===== src/rtl/ssb_replay_lock_ctrl.sv =====
// Per-load-port speculative-store-bypass guard: locks a port after a load issues past an
// unresolved older store, replaying loads until a countdown expires or (mode 1) that store resolves.
module ssb_replay_lock_ctrl #(
  parameter int LOAD_PORT_NUM         = 2,
  parameter int STORE_QUEUE_ENTRY_NUM = 16,
  parameter int LOCK_CNT_W            = 4,
  parameter int STAT_W                = 32,
  localparam int SQ_IDX_W             = $clog2(STORE_QUEUE_ENTRY_NUM)
) (
  input  logic                              clk,
  input  logic                              rst,
  input  logic                              cfgEnable,
  input  logic                              cfgMode,
  input  logic [LOCK_CNT_W-1:0]             cfgLockCycles,
  input  logic                              flush,
  input  logic [LOAD_PORT_NUM-1:0]          ldValid,
  input  logic [LOAD_PORT_NUM-1:0]          ldUnresolvedOlder,
  input  logic [LOAD_PORT_NUM*SQ_IDX_W-1:0] ldWaitSqIdx,
  input  logic                              sqResolveValid,
  input  logic [SQ_IDX_W-1:0]               sqResolveIdx,
  output logic [LOAD_PORT_NUM-1:0]          ldReplay,
  output logic [LOAD_PORT_NUM-1:0]          lockActive,
  output logic [STAT_W-1:0]                 replayCount
);

  typedef enum logic {
    IDLE   = 1'b0,
    LOCKED = 1'b1
  } state_t;

  state_t                  state_r     [LOAD_PORT_NUM];
  state_t                  state_nxt_s [LOAD_PORT_NUM];
  logic [LOCK_CNT_W-1:0]   cnt_r       [LOAD_PORT_NUM];
  logic [LOCK_CNT_W-1:0]   cnt_nxt_s   [LOAD_PORT_NUM];
  logic [SQ_IDX_W-1:0]     widx_r      [LOAD_PORT_NUM];
  logic [SQ_IDX_W-1:0]     widx_nxt_s  [LOAD_PORT_NUM];
  logic [LOAD_PORT_NUM-1:0] trig_s;
  logic [STAT_W:0]          sum_s;
  logic [STAT_W-1:0]        replay_count_r;
  logic [STAT_W-1:0]        replay_count_nxt_s;

  function automatic logic [STAT_W:0] popcnt(input logic [LOAD_PORT_NUM-1:0] v);
    logic [STAT_W:0] acc;
    acc = '0;
    for (int i = 0; i < LOAD_PORT_NUM; i++) begin
      acc = acc + (STAT_W+1)'(v[i]);
    end
    return acc;
  endfunction

  // Trigger detection, replay decision and per-port next-state selection
  always_comb begin
    trig_s   = '0;
    ldReplay = '0;
    for (int p = 0; p < LOAD_PORT_NUM; p++) begin
      state_nxt_s[p] = state_r[p];
      cnt_nxt_s[p]   = cnt_r[p];
      widx_nxt_s[p]  = widx_r[p];
      trig_s[p] = cfgEnable & (cfgLockCycles != '0) & ldValid[p] & ldUnresolvedOlder[p] & ~flush;
      ldReplay[p] = ~rst & ~flush & ldValid[p] & ((state_r[p] == LOCKED) | trig_s[p]);
      if (flush) begin
        state_nxt_s[p] = IDLE;
        cnt_nxt_s[p]   = '0;
      end else if (trig_s[p]) begin
        cnt_nxt_s[p]  = cfgLockCycles;
        widx_nxt_s[p] = ldWaitSqIdx[p*SQ_IDX_W +: SQ_IDX_W];
        // A fresh lock is cancelled if its store resolves in the very same cycle
        if ((state_r[p] == IDLE) && cfgMode && sqResolveValid &&
            (sqResolveIdx == ldWaitSqIdx[p*SQ_IDX_W +: SQ_IDX_W])) begin
          state_nxt_s[p] = IDLE;
        end else begin
          state_nxt_s[p] = LOCKED;
        end
      end else begin
        case (state_r[p])
          LOCKED: begin
            cnt_nxt_s[p] = cnt_r[p] - LOCK_CNT_W'(1);
            if ((cfgMode && sqResolveValid && (sqResolveIdx == widx_r[p])) ||
                (cnt_r[p] == LOCK_CNT_W'(1))) begin
              state_nxt_s[p] = IDLE;
            end else begin
              state_nxt_s[p] = LOCKED;
            end
          end
          IDLE: begin
            state_nxt_s[p] = IDLE;
          end
          default: begin
            state_nxt_s[p] = IDLE;
          end
        endcase
      end
    end
  end

  // Saturating statistics accumulation
  always_comb begin
    sum_s = {1'b0, replay_count_r} + popcnt(ldReplay);
    if (sum_s[STAT_W]) begin
      replay_count_nxt_s = '1;
    end else begin
      replay_count_nxt_s = sum_s[STAT_W-1:0];
    end
  end

  // Per-port state, counter and waited-index registers
  always_ff @(posedge clk) begin
    for (int p = 0; p < LOAD_PORT_NUM; p++) begin
      if (rst) begin
        state_r[p] <= IDLE;
        cnt_r[p]   <= '0;
        widx_r[p]  <= '0;
      end else begin
        state_r[p] <= state_nxt_s[p];
        cnt_r[p]   <= cnt_nxt_s[p];
        widx_r[p]  <= widx_nxt_s[p];
      end
    end
  end

  // Replay statistics register
  always_ff @(posedge clk) begin
    if (rst) begin
      replay_count_r <= '0;
    end else begin
      replay_count_r <= replay_count_nxt_s;
    end
  end

  // Lock status straight from the state registers
  always_comb begin
    lockActive = '0;
    for (int p = 0; p < LOAD_PORT_NUM; p++) begin
      lockActive[p] = (state_r[p] == LOCKED);
    end
  end

  assign replayCount = replay_count_r;

endmodule


===== config.mk =====
export PLATFORM = asap7
export DESIGN_NAME = ssb_replay_lock_ctrl
export DESIGN_NICKNAME = d
export VERILOG_FILES = /design/src/rtl/ssb_replay_lock_ctrl.sv
export SDC_FILE = /design/constraint.sdc
export NUM_CORES = 1
export LEC_CHECK = 0
export BUFFER_PORTS_ARGS = -buffer_cell BUFx2_ASAP7_75t_R
export CORE_MARGIN = 0.5
export CORE_UTILIZATION = 40
export CORNER = TC
export DETAILED_ROUTE_END_ITERATION = 16
export PLACE_DENSITY_LB_ADDON = 0.25
export SYNTH_ARGS = -nofsm -noshare
export SYNTH_HDL_FRONTEND = slang
export SYNTH_SLANG_ARGS = --single-unit

===== constraint.sdc =====
# times in ps, capacitances in fF
create_clock -name clk -period 470 [get_ports clk]
set_clock_uncertainty 10 [all_clocks]
set_input_delay 23.5 -clock clk [delete_from_list [all_inputs] [get_ports clk]]
set_output_delay 23.5 -clock clk [all_outputs]
set_load 3 [all_outputs]

==> impl_metrics.env, run 1 <==
export IMPL_run_status="complete, no violations"
export IMPL_cts_buffers=5
export IMPL_h_tree_depth=2
export IMPL_crit_start="state_r[0]"
export IMPL_die_w_microns=11.1
export IMPL_die_y_microns=11.1
export IMPL_r2r_start="state_r[0]"
export IMPL_portBuffers=61
export IMPL_r2r_end="replayCount[20]"
export IMPL_cts_tree="done"
export IMPL_cap_violations=0
export IMPL_gp_congestion=0.521
export IMPL_drtAntennaViolNets=0
export IMPL_synth_area_leaders="DFFHQNx1 (36%), XNOR2x2 (11%), OA21x2 (8.2%)"
export IMPL_regArea_sq_um=14.6
export IMPL_root_buffer="BUFx2"
export IMPL_yosysMostFrequentCell="DFFHQNx1"
export IMPL_grt_pass1_vias=2862
export IMPL_yosys_cell_types_count=30
export IMPL_crit_required_ps=511
export IMPL_grt_pass1_wl_microns=1300
export IMPL_p_int_mw=0.175
export IMPL_min_path_type="in2reg"
export IMPL_layout_drive_gt1_share_pct=51.9
export IMPL_relSlewSlack_pct=63.9
export IMPL_worstMarginPinSlew_ps=116
export IMPL_yosysWarnings=1
export IMPL_cts_sinks=50
export IMPL_setup_ws_ps=44.7
export IMPL_track_usage_pct=8.22
export IMPL_syn2layout_area_growth_pct=21.1
export IMPL_place_ws_ps=9.21
export IMPL_setup_viol=0
export IMPL_grt_max_degree=22
export IMPL_start_util_pct=40.7
export IMPL_pwr_share_clk_pct=33.8
export IMPL_finalCritPeriodShare_pct=90.5
export IMPL_cp_max_fo=13
export IMPL_power_density_nw_per_um2=4640
export IMPL_clk_pin_slew_ps=47
export IMPL_clockBufferDepth=2
export IMPL_yosysTopAreaCell="DFFHQNx1"
export IMPL_setup_worst_path_end="replayCount[20]"
export IMPL_fin_crit_ps=425
export IMPL_vias_per_cell=6.46
export IMPL_post_cts_resized=0
export IMPL_nets=423
export IMPL_place_area_sq_um=47.0
export IMPL_p_comb_share_pct=10.8
export IMPL_ys_ff_latch=50
export IMPL_antenna_cells=0
export IMPL_cp_end_kind="flop"
export IMPL_core_rowCount=37
export IMPL_drt_initial_drc_count=76
export IMPL_cp_arrival_ps=466
export IMPL_start_kind="flop"
export IMPL_r2r_slack_ps=45
export IMPL_grt_ovfl_total=0
export IMPL_seqPwrFrac_pct=55.4
export IMPL_p_sw_mw=0.0544
export IMPL_hpwlAfterDp_microns=594
export IMPL_ir_drop_v=0.00195
export IMPL_drt_wl_total_microns=800
export IMPL_io_pins=62
export IMPL_drcViolationCount=0
export IMPL_finalInstanceArea_sq_um=49.5
export IMPL_postSynthCellCount=313
export IMPL_synth_top_area_share_pct=35.7
export IMPL_synth_area_sq_um=40.9
export IMPL_holdWs_ps=3.87
export IMPL_rsz0062_at_grt="false"
export IMPL_power_mw=0.230
export IMPL_leakagePower_nw=49.7
export IMPL_dr_pass1_iters=2
export IMPL_wl_per_cell_microns=1.70
export IMPL_switching_share_pct=23.7
export IMPL_yosys_top_cells_count="DFFHQNx1 (50), INVx1 (40), OA21x2 (33)"
export IMPL_ys_flop_type="DFFHQNx1"
export IMPL_avgSynthCellArea_sq_um=0.131
export IMPL_synth_async_reset_ratio_pct=0
export IMPL_fp_coreArea_sq_um=100
export IMPL_fillers=532
export IMPL_r2r_worst_path_cells=9
export IMPL_setup_tns_ps=0
export IMPL_vias=3041
export IMPL_hold_violations=0
export IMPL_final_max_slew_violation_count=0
export IMPL_fmax_mhz=2350
export IMPL_synth_seq_area_share_pct=35.7
export IMPL_dieArea_sq_um=123
export IMPL_multi_input_area_sq_um=23.3
export IMPL_worstSetupPathType="reg2reg"
export IMPL_synth_nets=340
export IMPL_clk_latency_ps=61
[cells by family after synthesis]
group / after synthesis / share of synthesized area (%)
and+or+nand+nor: 102 / 23.9
AOI/OAI and AO/OA: 69 / 18.5
buffers and inverters: 55 / 7.28
DFF: 50 / 35.7
xor gates and xnor gates: 36 / 14.2
adders and majority gates: 1 / 0.499
[how the worst min path moves through the flow]
stage,startpoint,to,cells after the start
6_report,rst,replayCount[2],4
5_1_grt,rst,replayCount[2],4
3_5_place_dp,ldWaitSqIdx[2],widx_r[0][2],2
3_3_place_gp,ldWaitSqIdx[1],widx_r[0][1],2
2_1_floorplan,cfgLockCycles[0],cnt_r[0][0],1
4_1_cts,rst,replayCount[2],4
[flip-flops by register name, indices dropped and copies added, names as in the netlist]
signal,flops
replayCount,32
cnt_r,8
widx_r,8
state_r,2
[through the flow]
step,instances,util [%]
after detailed placement,441,46.8
final,471,49.3
after floorplan,313,-
after global placement,441,46.8
after CTS,471,49.3
after global routing,471,49.3
[area by class of cell]
class,instances,area share [%]
clock buffer,7,1.77
clock inverter,1,0.147
inverter,40,3.53
multi-input combinational,208,47.1
sequential,50,29.4
tap,74,4.36
timing repair buffer,91,13.6
[what timing repair did]
item                      in CTS  in global routing
hold endpoints to repair      24                  0
hold buffers                  22                  0
setup buffers                  0                  0
[routing by layer]
layer | GRT usage (%) | vias to the layer above | wire length [microns]
M7 | 0 | - | 0
M3 | 15.9 | 162 | 378
M4 | 2.57 | 49 | 59
M6 | 0 | 0 | 0
M5 | 1.94 | 0 | 20
M2 | 19.7 | 1603 | 341
M1 | - | 1227 | -
[power groups by stage]
stage | Combinational (mW) | Clock, mW | Sequential, mW
after global routing | 0.0261 | 0.0816 | 0.127
after global placement | 0.0216 | 0 | 0.133
after CTS | 0.0248 | 0.0780 | 0.127
final | 0.0249 | 0.0776 | 0.127
after detailed placement | 0.0217 | 0 | 0.133
after floorplan | 0.0144 | 0 | 0.133
[worst max-delay path: stages (launching register included)]
cell and delay [ps]:
DFFHQNx1 71, INVx1 28, OA211x2 39, FAx1 23, OR5x1 55, OR4x1 44
BUFx3 33, OR5x1 57, XNOR2x2 33, OA21x2 20
[placed cells by master, fill, tap and decap left out, types with 8 or more instances in the layout]
master	count
OA21x2	33
BUFx2	89
NAND2x1	12
BUFx3	8
INVx1	40
NOR2x1	9
AND2x2	15
AND4x1	8
DFFHQNx1	50
OR4x1	11
AOI21x1	8
OA211x2	16
XNOR2x2	28
OR3x1	19
Power figures use the tool's default switching activity.
==> run 2, diff against run 1 <==
BUFFER_PORTS_ARGS = unset   (was -buffer_cell BUFx2_ASAP7_75t_R)
DONT_BUFFER_PORTS = 1   (was unset)
==> impl_metrics.env, run 2 (same netlist as run 1, synthesis figures left out) <==
export IMPL_antenna_cells=0
export IMPL_wl_per_cell_microns=1.84
export IMPL_fp_coreArea_sq_um=100
export IMPL_crit_start="state_r[0]"
export IMPL_final_cell_mix="BUFx2 (67), DFFHQNx1 (50), INVx1 (40)"
export IMPL_r2r_slack_ps=47
export IMPL_wl_m4_microns=79
export IMPL_cap_violations=0
export IMPL_cpPeakStageDelay_ps=71
export IMPL_largest_register_ffs=32
export IMPL_syn2layout_area_growth_pct=18.2
export IMPL_cp_slowest_cell="DFFHQNx1"
export IMPL_portBuffers=0
export IMPL_post_cts_setup_buffers=0
export IMPL_start_kind="flop"
export IMPL_grt_use_m4_pct=3.82
export IMPL_holdWs_ps=3.25
export IMPL_power_density_nw_per_um2=4810
export IMPL_h_tree_depth=2
export IMPL_cp_end_kind="flop"
export IMPL_die_w_microns=11.1
export IMPL_vias_per_cell=6.59
export IMPL_hpwlAfterDp_microns=587
export IMPL_worstPathCellList="INVx1 -> OA211x2 -> FAx1 -> OR5x1 -> OR4x1 -> OR4x2 -> NOR2x2 -> OA21x2"
export IMPL_layout_cells_non_filler=452
export IMPL_die_y_microns=11.1
export IMPL_leakagePower_nw=48.4
export IMPL_grt_m3_usage_pct=15.8
export IMPL_r2r_start="state_r[0]"
export IMPL_root_buffer="BUFx2"
export IMPL_clockBufferDepth=2
export IMPL_track_usage_pct=8.52
export IMPL_min_path_type="in2reg"
export IMPL_place_ws_ps=18.5
export IMPL_post_cts_resized=0
export IMPL_final_max_slew_violation_count=0
export IMPL_cts_hold_buf=59
export IMPL_gp_congestion=0.528
export IMPL_setup_tns_ps=0
export IMPL_run_status="complete, no violations"
export IMPL_layout_drive_gt1_share_pct=49.5
export IMPL_dpl_cell_count=382
export IMPL_grt_pass1_wl_microns=1340
export IMPL_fin_crit_ps=423
export IMPL_cts_sinks=50
export IMPL_clk_pin_slew_ps=48
export IMPL_nets=404
export IMPL_cp_arrival_ps=465
export IMPL_crit_required_ps=512
export IMPL_clk_latency_ps=62
export IMPL_drt_wl_total_microns=831
export IMPL_drt_initial_drc_count=51
export IMPL_dr_pass1_iters=2
export IMPL_rsz0062_at_grt="false"
export IMPL_cp_max_fo=21
export IMPL_r2r_worst_path_cells=8
export IMPL_relSlewSlack_pct=64.8
export IMPL_dieArea_sq_um=123
export IMPL_cts_tree="done"
export IMPL_io_pins=62
export IMPL_worstSetupPathType="reg2reg"
export IMPL_hold_violations=0
export IMPL_ir_drop_v=0.00315
export IMPL_drcViolationCount=0
export IMPL_grt_busiest_layer="M2"
export IMPL_setup_ws_ps=47.0
export IMPL_start_util_pct=40.7
export IMPL_setup_viol=0
export IMPL_finalCritPeriodShare_pct=90.0
export IMPL_setup_worst_path_end="replayCount[9]"
export IMPL_worstMarginPinSlew_ps=113
export IMPL_cts_buffers=5
export IMPL_r2r_end="replayCount[9]"
export IMPL_grt_pass1_vias=2871
export IMPL_layout_commonest_cell="BUFx2"
export IMPL_drtAntennaViolNets=0
export IMPL_grt_max_degree=33
export IMPL_fmax_mhz=2360
export IMPL_core_rowCount=37
export IMPL_grtUsagem2_pct=19.3
export IMPL_route_m3_wl_microns=375
export IMPL_wl_m2_microns=335
export IMPL_vias=2980
export IMPL_grt_ovfl_total=0
run 2: cell count changes in the layout (fill, tap and decap cells not counted), sizes merged:
cell  delta
BUF     -19
run 2: per-stage QoR:
step	cell area, sq um	total power [mW]	util (%)
after floorplan	40.9	0.147	-
after detailed placement	42.7	0.148	42.6
after CTS	48.1	0.234	47.9
final	48.3	0.232	48.1
after global routing	48.3	0.239	48.1
after global placement	42.7	0.148	42.6
run 2: cell type report:
cell class	count	area [sq um]
Fill cell	518	52.0
Sequential cell	50	14.6
Inverter	40	1.75
Tap cell	74	2.16
Clock inverter	1	0.117
Clock buffer	7	0.919
Multi-Input combinational cell	208	23.3
Timing Repair Buffer	72	5.45
run 2: worst min path at each step:
| stage | start | end | slack (ps) | cells after the start |
|---|---|---|---|---|
| final | flush | cnt_r[0][2] | 3 | 4 |
| after detailed placement | rst | replayCount[0] | 11 | 1 |
| after floorplan | cfgLockCycles[0] | cnt_r[0][0] | 33 | 1 |
| after global routing | flush | cnt_r[0][2] | 1 | 4 |
| after global placement | rst | replayCount[0] | 10 | 1 |
| after CTS | cfgLockCycles[2] | cnt_r[1][2] | 0.2 | 4 |
run 2: routing by layer:
metal | vias up | part of all wire, %
M7 | - | 0
M6 | 0 | 0
M5 | 0 | 4.9
M4 | 48 | 9.5
M3 | 161 | 45
M2 | 1580 | 40
M1 | 1191 | -
run 2: power by group:
group / internal [mW] / switching [mW] / total, mW / leakage (nW)
sequential: 0.126 / 0.00104 / 0.127 / 11.0
combinational: 0.0139 / 0.00871 / 0.0227 / 36.1
clock: 0.0373 / 0.0451 / 0.0824 / 1.35
run 2: worst max-delay path, delay by kind of cell, from the launching register on:
kind,cells,cell delay (ps)
adders and majority gates,1,23
buffers and inverters,1,20
AOI/OAI and AO/OA,2,71
and+or+nand+nor,4,216
DFF,1,71
==> run 3, diff against run 2 <==
--- a/config.mk
+++ b/config.mk
@@ -8,3 +8,3 @@
 export CORE_MARGIN = 0.5
-export CORE_UTILIZATION = 40
+export CORE_UTILIZATION = 60
 export CORNER = TC
@@ -12,2 +12,3 @@
 export DONT_BUFFER_PORTS = 1
+export MAX_ROUTING_LAYER = M5
 export PLACE_DENSITY_LB_ADDON = 0.25
==> constraint.sdc (replaced) <==
# times in ps, capacitances in fF
create_clock -name clk -period 470 [get_ports clk]
set_clock_uncertainty 10 [all_clocks]
set_input_delay 94 -clock clk [delete_from_list [all_inputs] [get_ports clk]]
set_output_delay 94 -clock clk [all_outputs]
set_load 3 [all_outputs]
==> impl_metrics.env, run 3 (same netlist as run 1, synthesis figures left out) <==
export IMPL_ir_drop_v=0.00201
export IMPL_final_cell_mix="DFFHQNx1 (50), INVx1 (40), OA21x2 (33)"
export IMPL_dieArea_sq_um=85.6
export IMPL_h_tree_depth=2
export IMPL_setup_ws_ps=48.8
export IMPL_grt_pass1_wl_microns=1120
export IMPL_nets=351
export IMPL_route_m3_wl_microns=313
export IMPL_drt_initial_drc_count=35
export IMPL_wl_per_cell_microns=1.79
export IMPL_holdWs_ps=12.9
export IMPL_crit_required_ps=507
export IMPL_layout_drive_gt1_share_pct=42.8
export IMPL_io_pins=62
export IMPL_wl_m4_microns=72
export IMPL_track_usage_pct=13.1
export IMPL_largest_register_ffs=32
export IMPL_cts_tree="done"
export IMPL_worstMarginPinSlew_ps=110
export IMPL_clockBufferDepth=2
export IMPL_run_status="complete, no violations"
export IMPL_power_mw=0.207
export IMPL_grt_max_degree=23
export IMPL_core_rowCount=30
export IMPL_final_max_slew_violation_count=0
export IMPL_cts_sinks=50
export IMPL_relSlewSlack_pct=65.6
export IMPL_clk_pin_slew_ps=43
export IMPL_die_y_microns=9.25
export IMPL_start_util_pct=61.5
export IMPL_gp_congestion=0.601
export IMPL_worstSetupPathType="reg2reg"
export IMPL_layout_commonest_cell="DFFHQNx1"
export IMPL_antenna_cells=0
export IMPL_r2r_worst_path_cells=9
export IMPL_cts_hold_buf=0
export IMPL_cp_max_fo=9
export IMPL_vias=2700
export IMPL_min_path_type="in2reg"
export IMPL_wl_m2_microns=265
export IMPL_leakagePower_nw=44.8
export IMPL_grt_ovfl_total=0
export IMPL_setup_viol=0
export IMPL_cts_buffers=5
export IMPL_finalCritPeriodShare_pct=89.6
export IMPL_power_density_nw_per_um2=4660
export IMPL_start_kind="flop"
export IMPL_cp_end_kind="flop"
export IMPL_dr_pass1_iters=2
export IMPL_drcViolationCount=0
export IMPL_post_cts_setup_buffers=0
export IMPL_cp_arrival_ps=458
export IMPL_drtAntennaViolNets=0
export IMPL_fin_crit_ps=421
export IMPL_drt_wl_total_microns=691
export IMPL_hold_violations=0
export IMPL_die_w_microns=9.25
export IMPL_cap_violations=0
export IMPL_syn2layout_area_growth_pct=8.77
export IMPL_post_cts_resized=0
export IMPL_rsz0062_at_grt="false"
export IMPL_hpwlAfterDp_microns=548
export IMPL_place_ws_ps=-7.69
export IMPL_fp_coreArea_sq_um=66.5
export IMPL_setup_tns_ps=0
export IMPL_grt_pass1_vias=2489
export IMPL_portBuffers=0
export IMPL_vias_per_cell=7.01
export IMPL_root_buffer="BUFx2"
export IMPL_hold_depth=1
export IMPL_clk_latency_ps=57
export IMPL_fmax_mhz=2370
[run 3: changes by cell type in the layout (fill, tap and decap cells not counted)]
cell / change
AND3x1: -3
AND3x4: +3
BUFx10: +1
BUFx2: -61
BUFx24: -1
BUFx3: +7
BUFx6f: +2
INVx6: -1
NOR2x1: -2
NOR2x2: +2
[run 3: final timing paths]
check	slack (ps)	startpoint	to
worst max-delay path	49	state_r[0]	replayCount[20]
worst min-delay path	13	rst	replayCount[2]
worst min register to register	58	replayCount[30]	replayCount[31]
worst max register to register	49	state_r[0]	replayCount[20]
[run 3: per-stage QoR]
step	utilization, %	area, sq um	std cells
3_5_place_dp	65.7	43.7	377
5_1_grt	66.9	44.5	385
2_1_floorplan	-	41.5	313
4_1_cts	66.9	44.5	385
3_3_place_gp	65.7	43.7	377
6_report	66.9	44.5	385
[run 3: routing by layer]
metal	GRT usage [%]	share of wire, %	vias to the layer above
M7	-	0	-
M6	-	0	0
M5	3.40	5.6	0
M4	4.02	10	43
M3	19.0	45	161
M2	23.2	38	1411
M1	-	-	1085
[run 3: worst max-delay path, stage by stage (launching register included)]
cell and delay [ps]:
DFFHQNx1 69, INVx1 38, OA211x2 42, FAx1 24
OR5x1 56, OR4x1 46, BUFx6f 25, OR5x1 50
XNOR2x2 32, OA21x2 20
[run 3: area by class of cell]
cell class,instances,area (sq um)
Tap cell,60,1.75
Clock buffer,8,0.758
Inverter,40,1.75
Multi-Input combinational cell,208,23.8
Sequential cell,50,14.6
Fill cell,377,22.0
Timing Repair Buffer,19,1.84
[run 3: where the power goes]
| part | leakage [nW] | switching [mW] | internal (mW) |
|---|---|---|---|
| combinational | 33.0 | 0.00584 | 0.00949 |
| clock | 0.853 | 0.0387 | 0.0257 |
| sequential | 11.0 | 0.00105 | 0.126 |
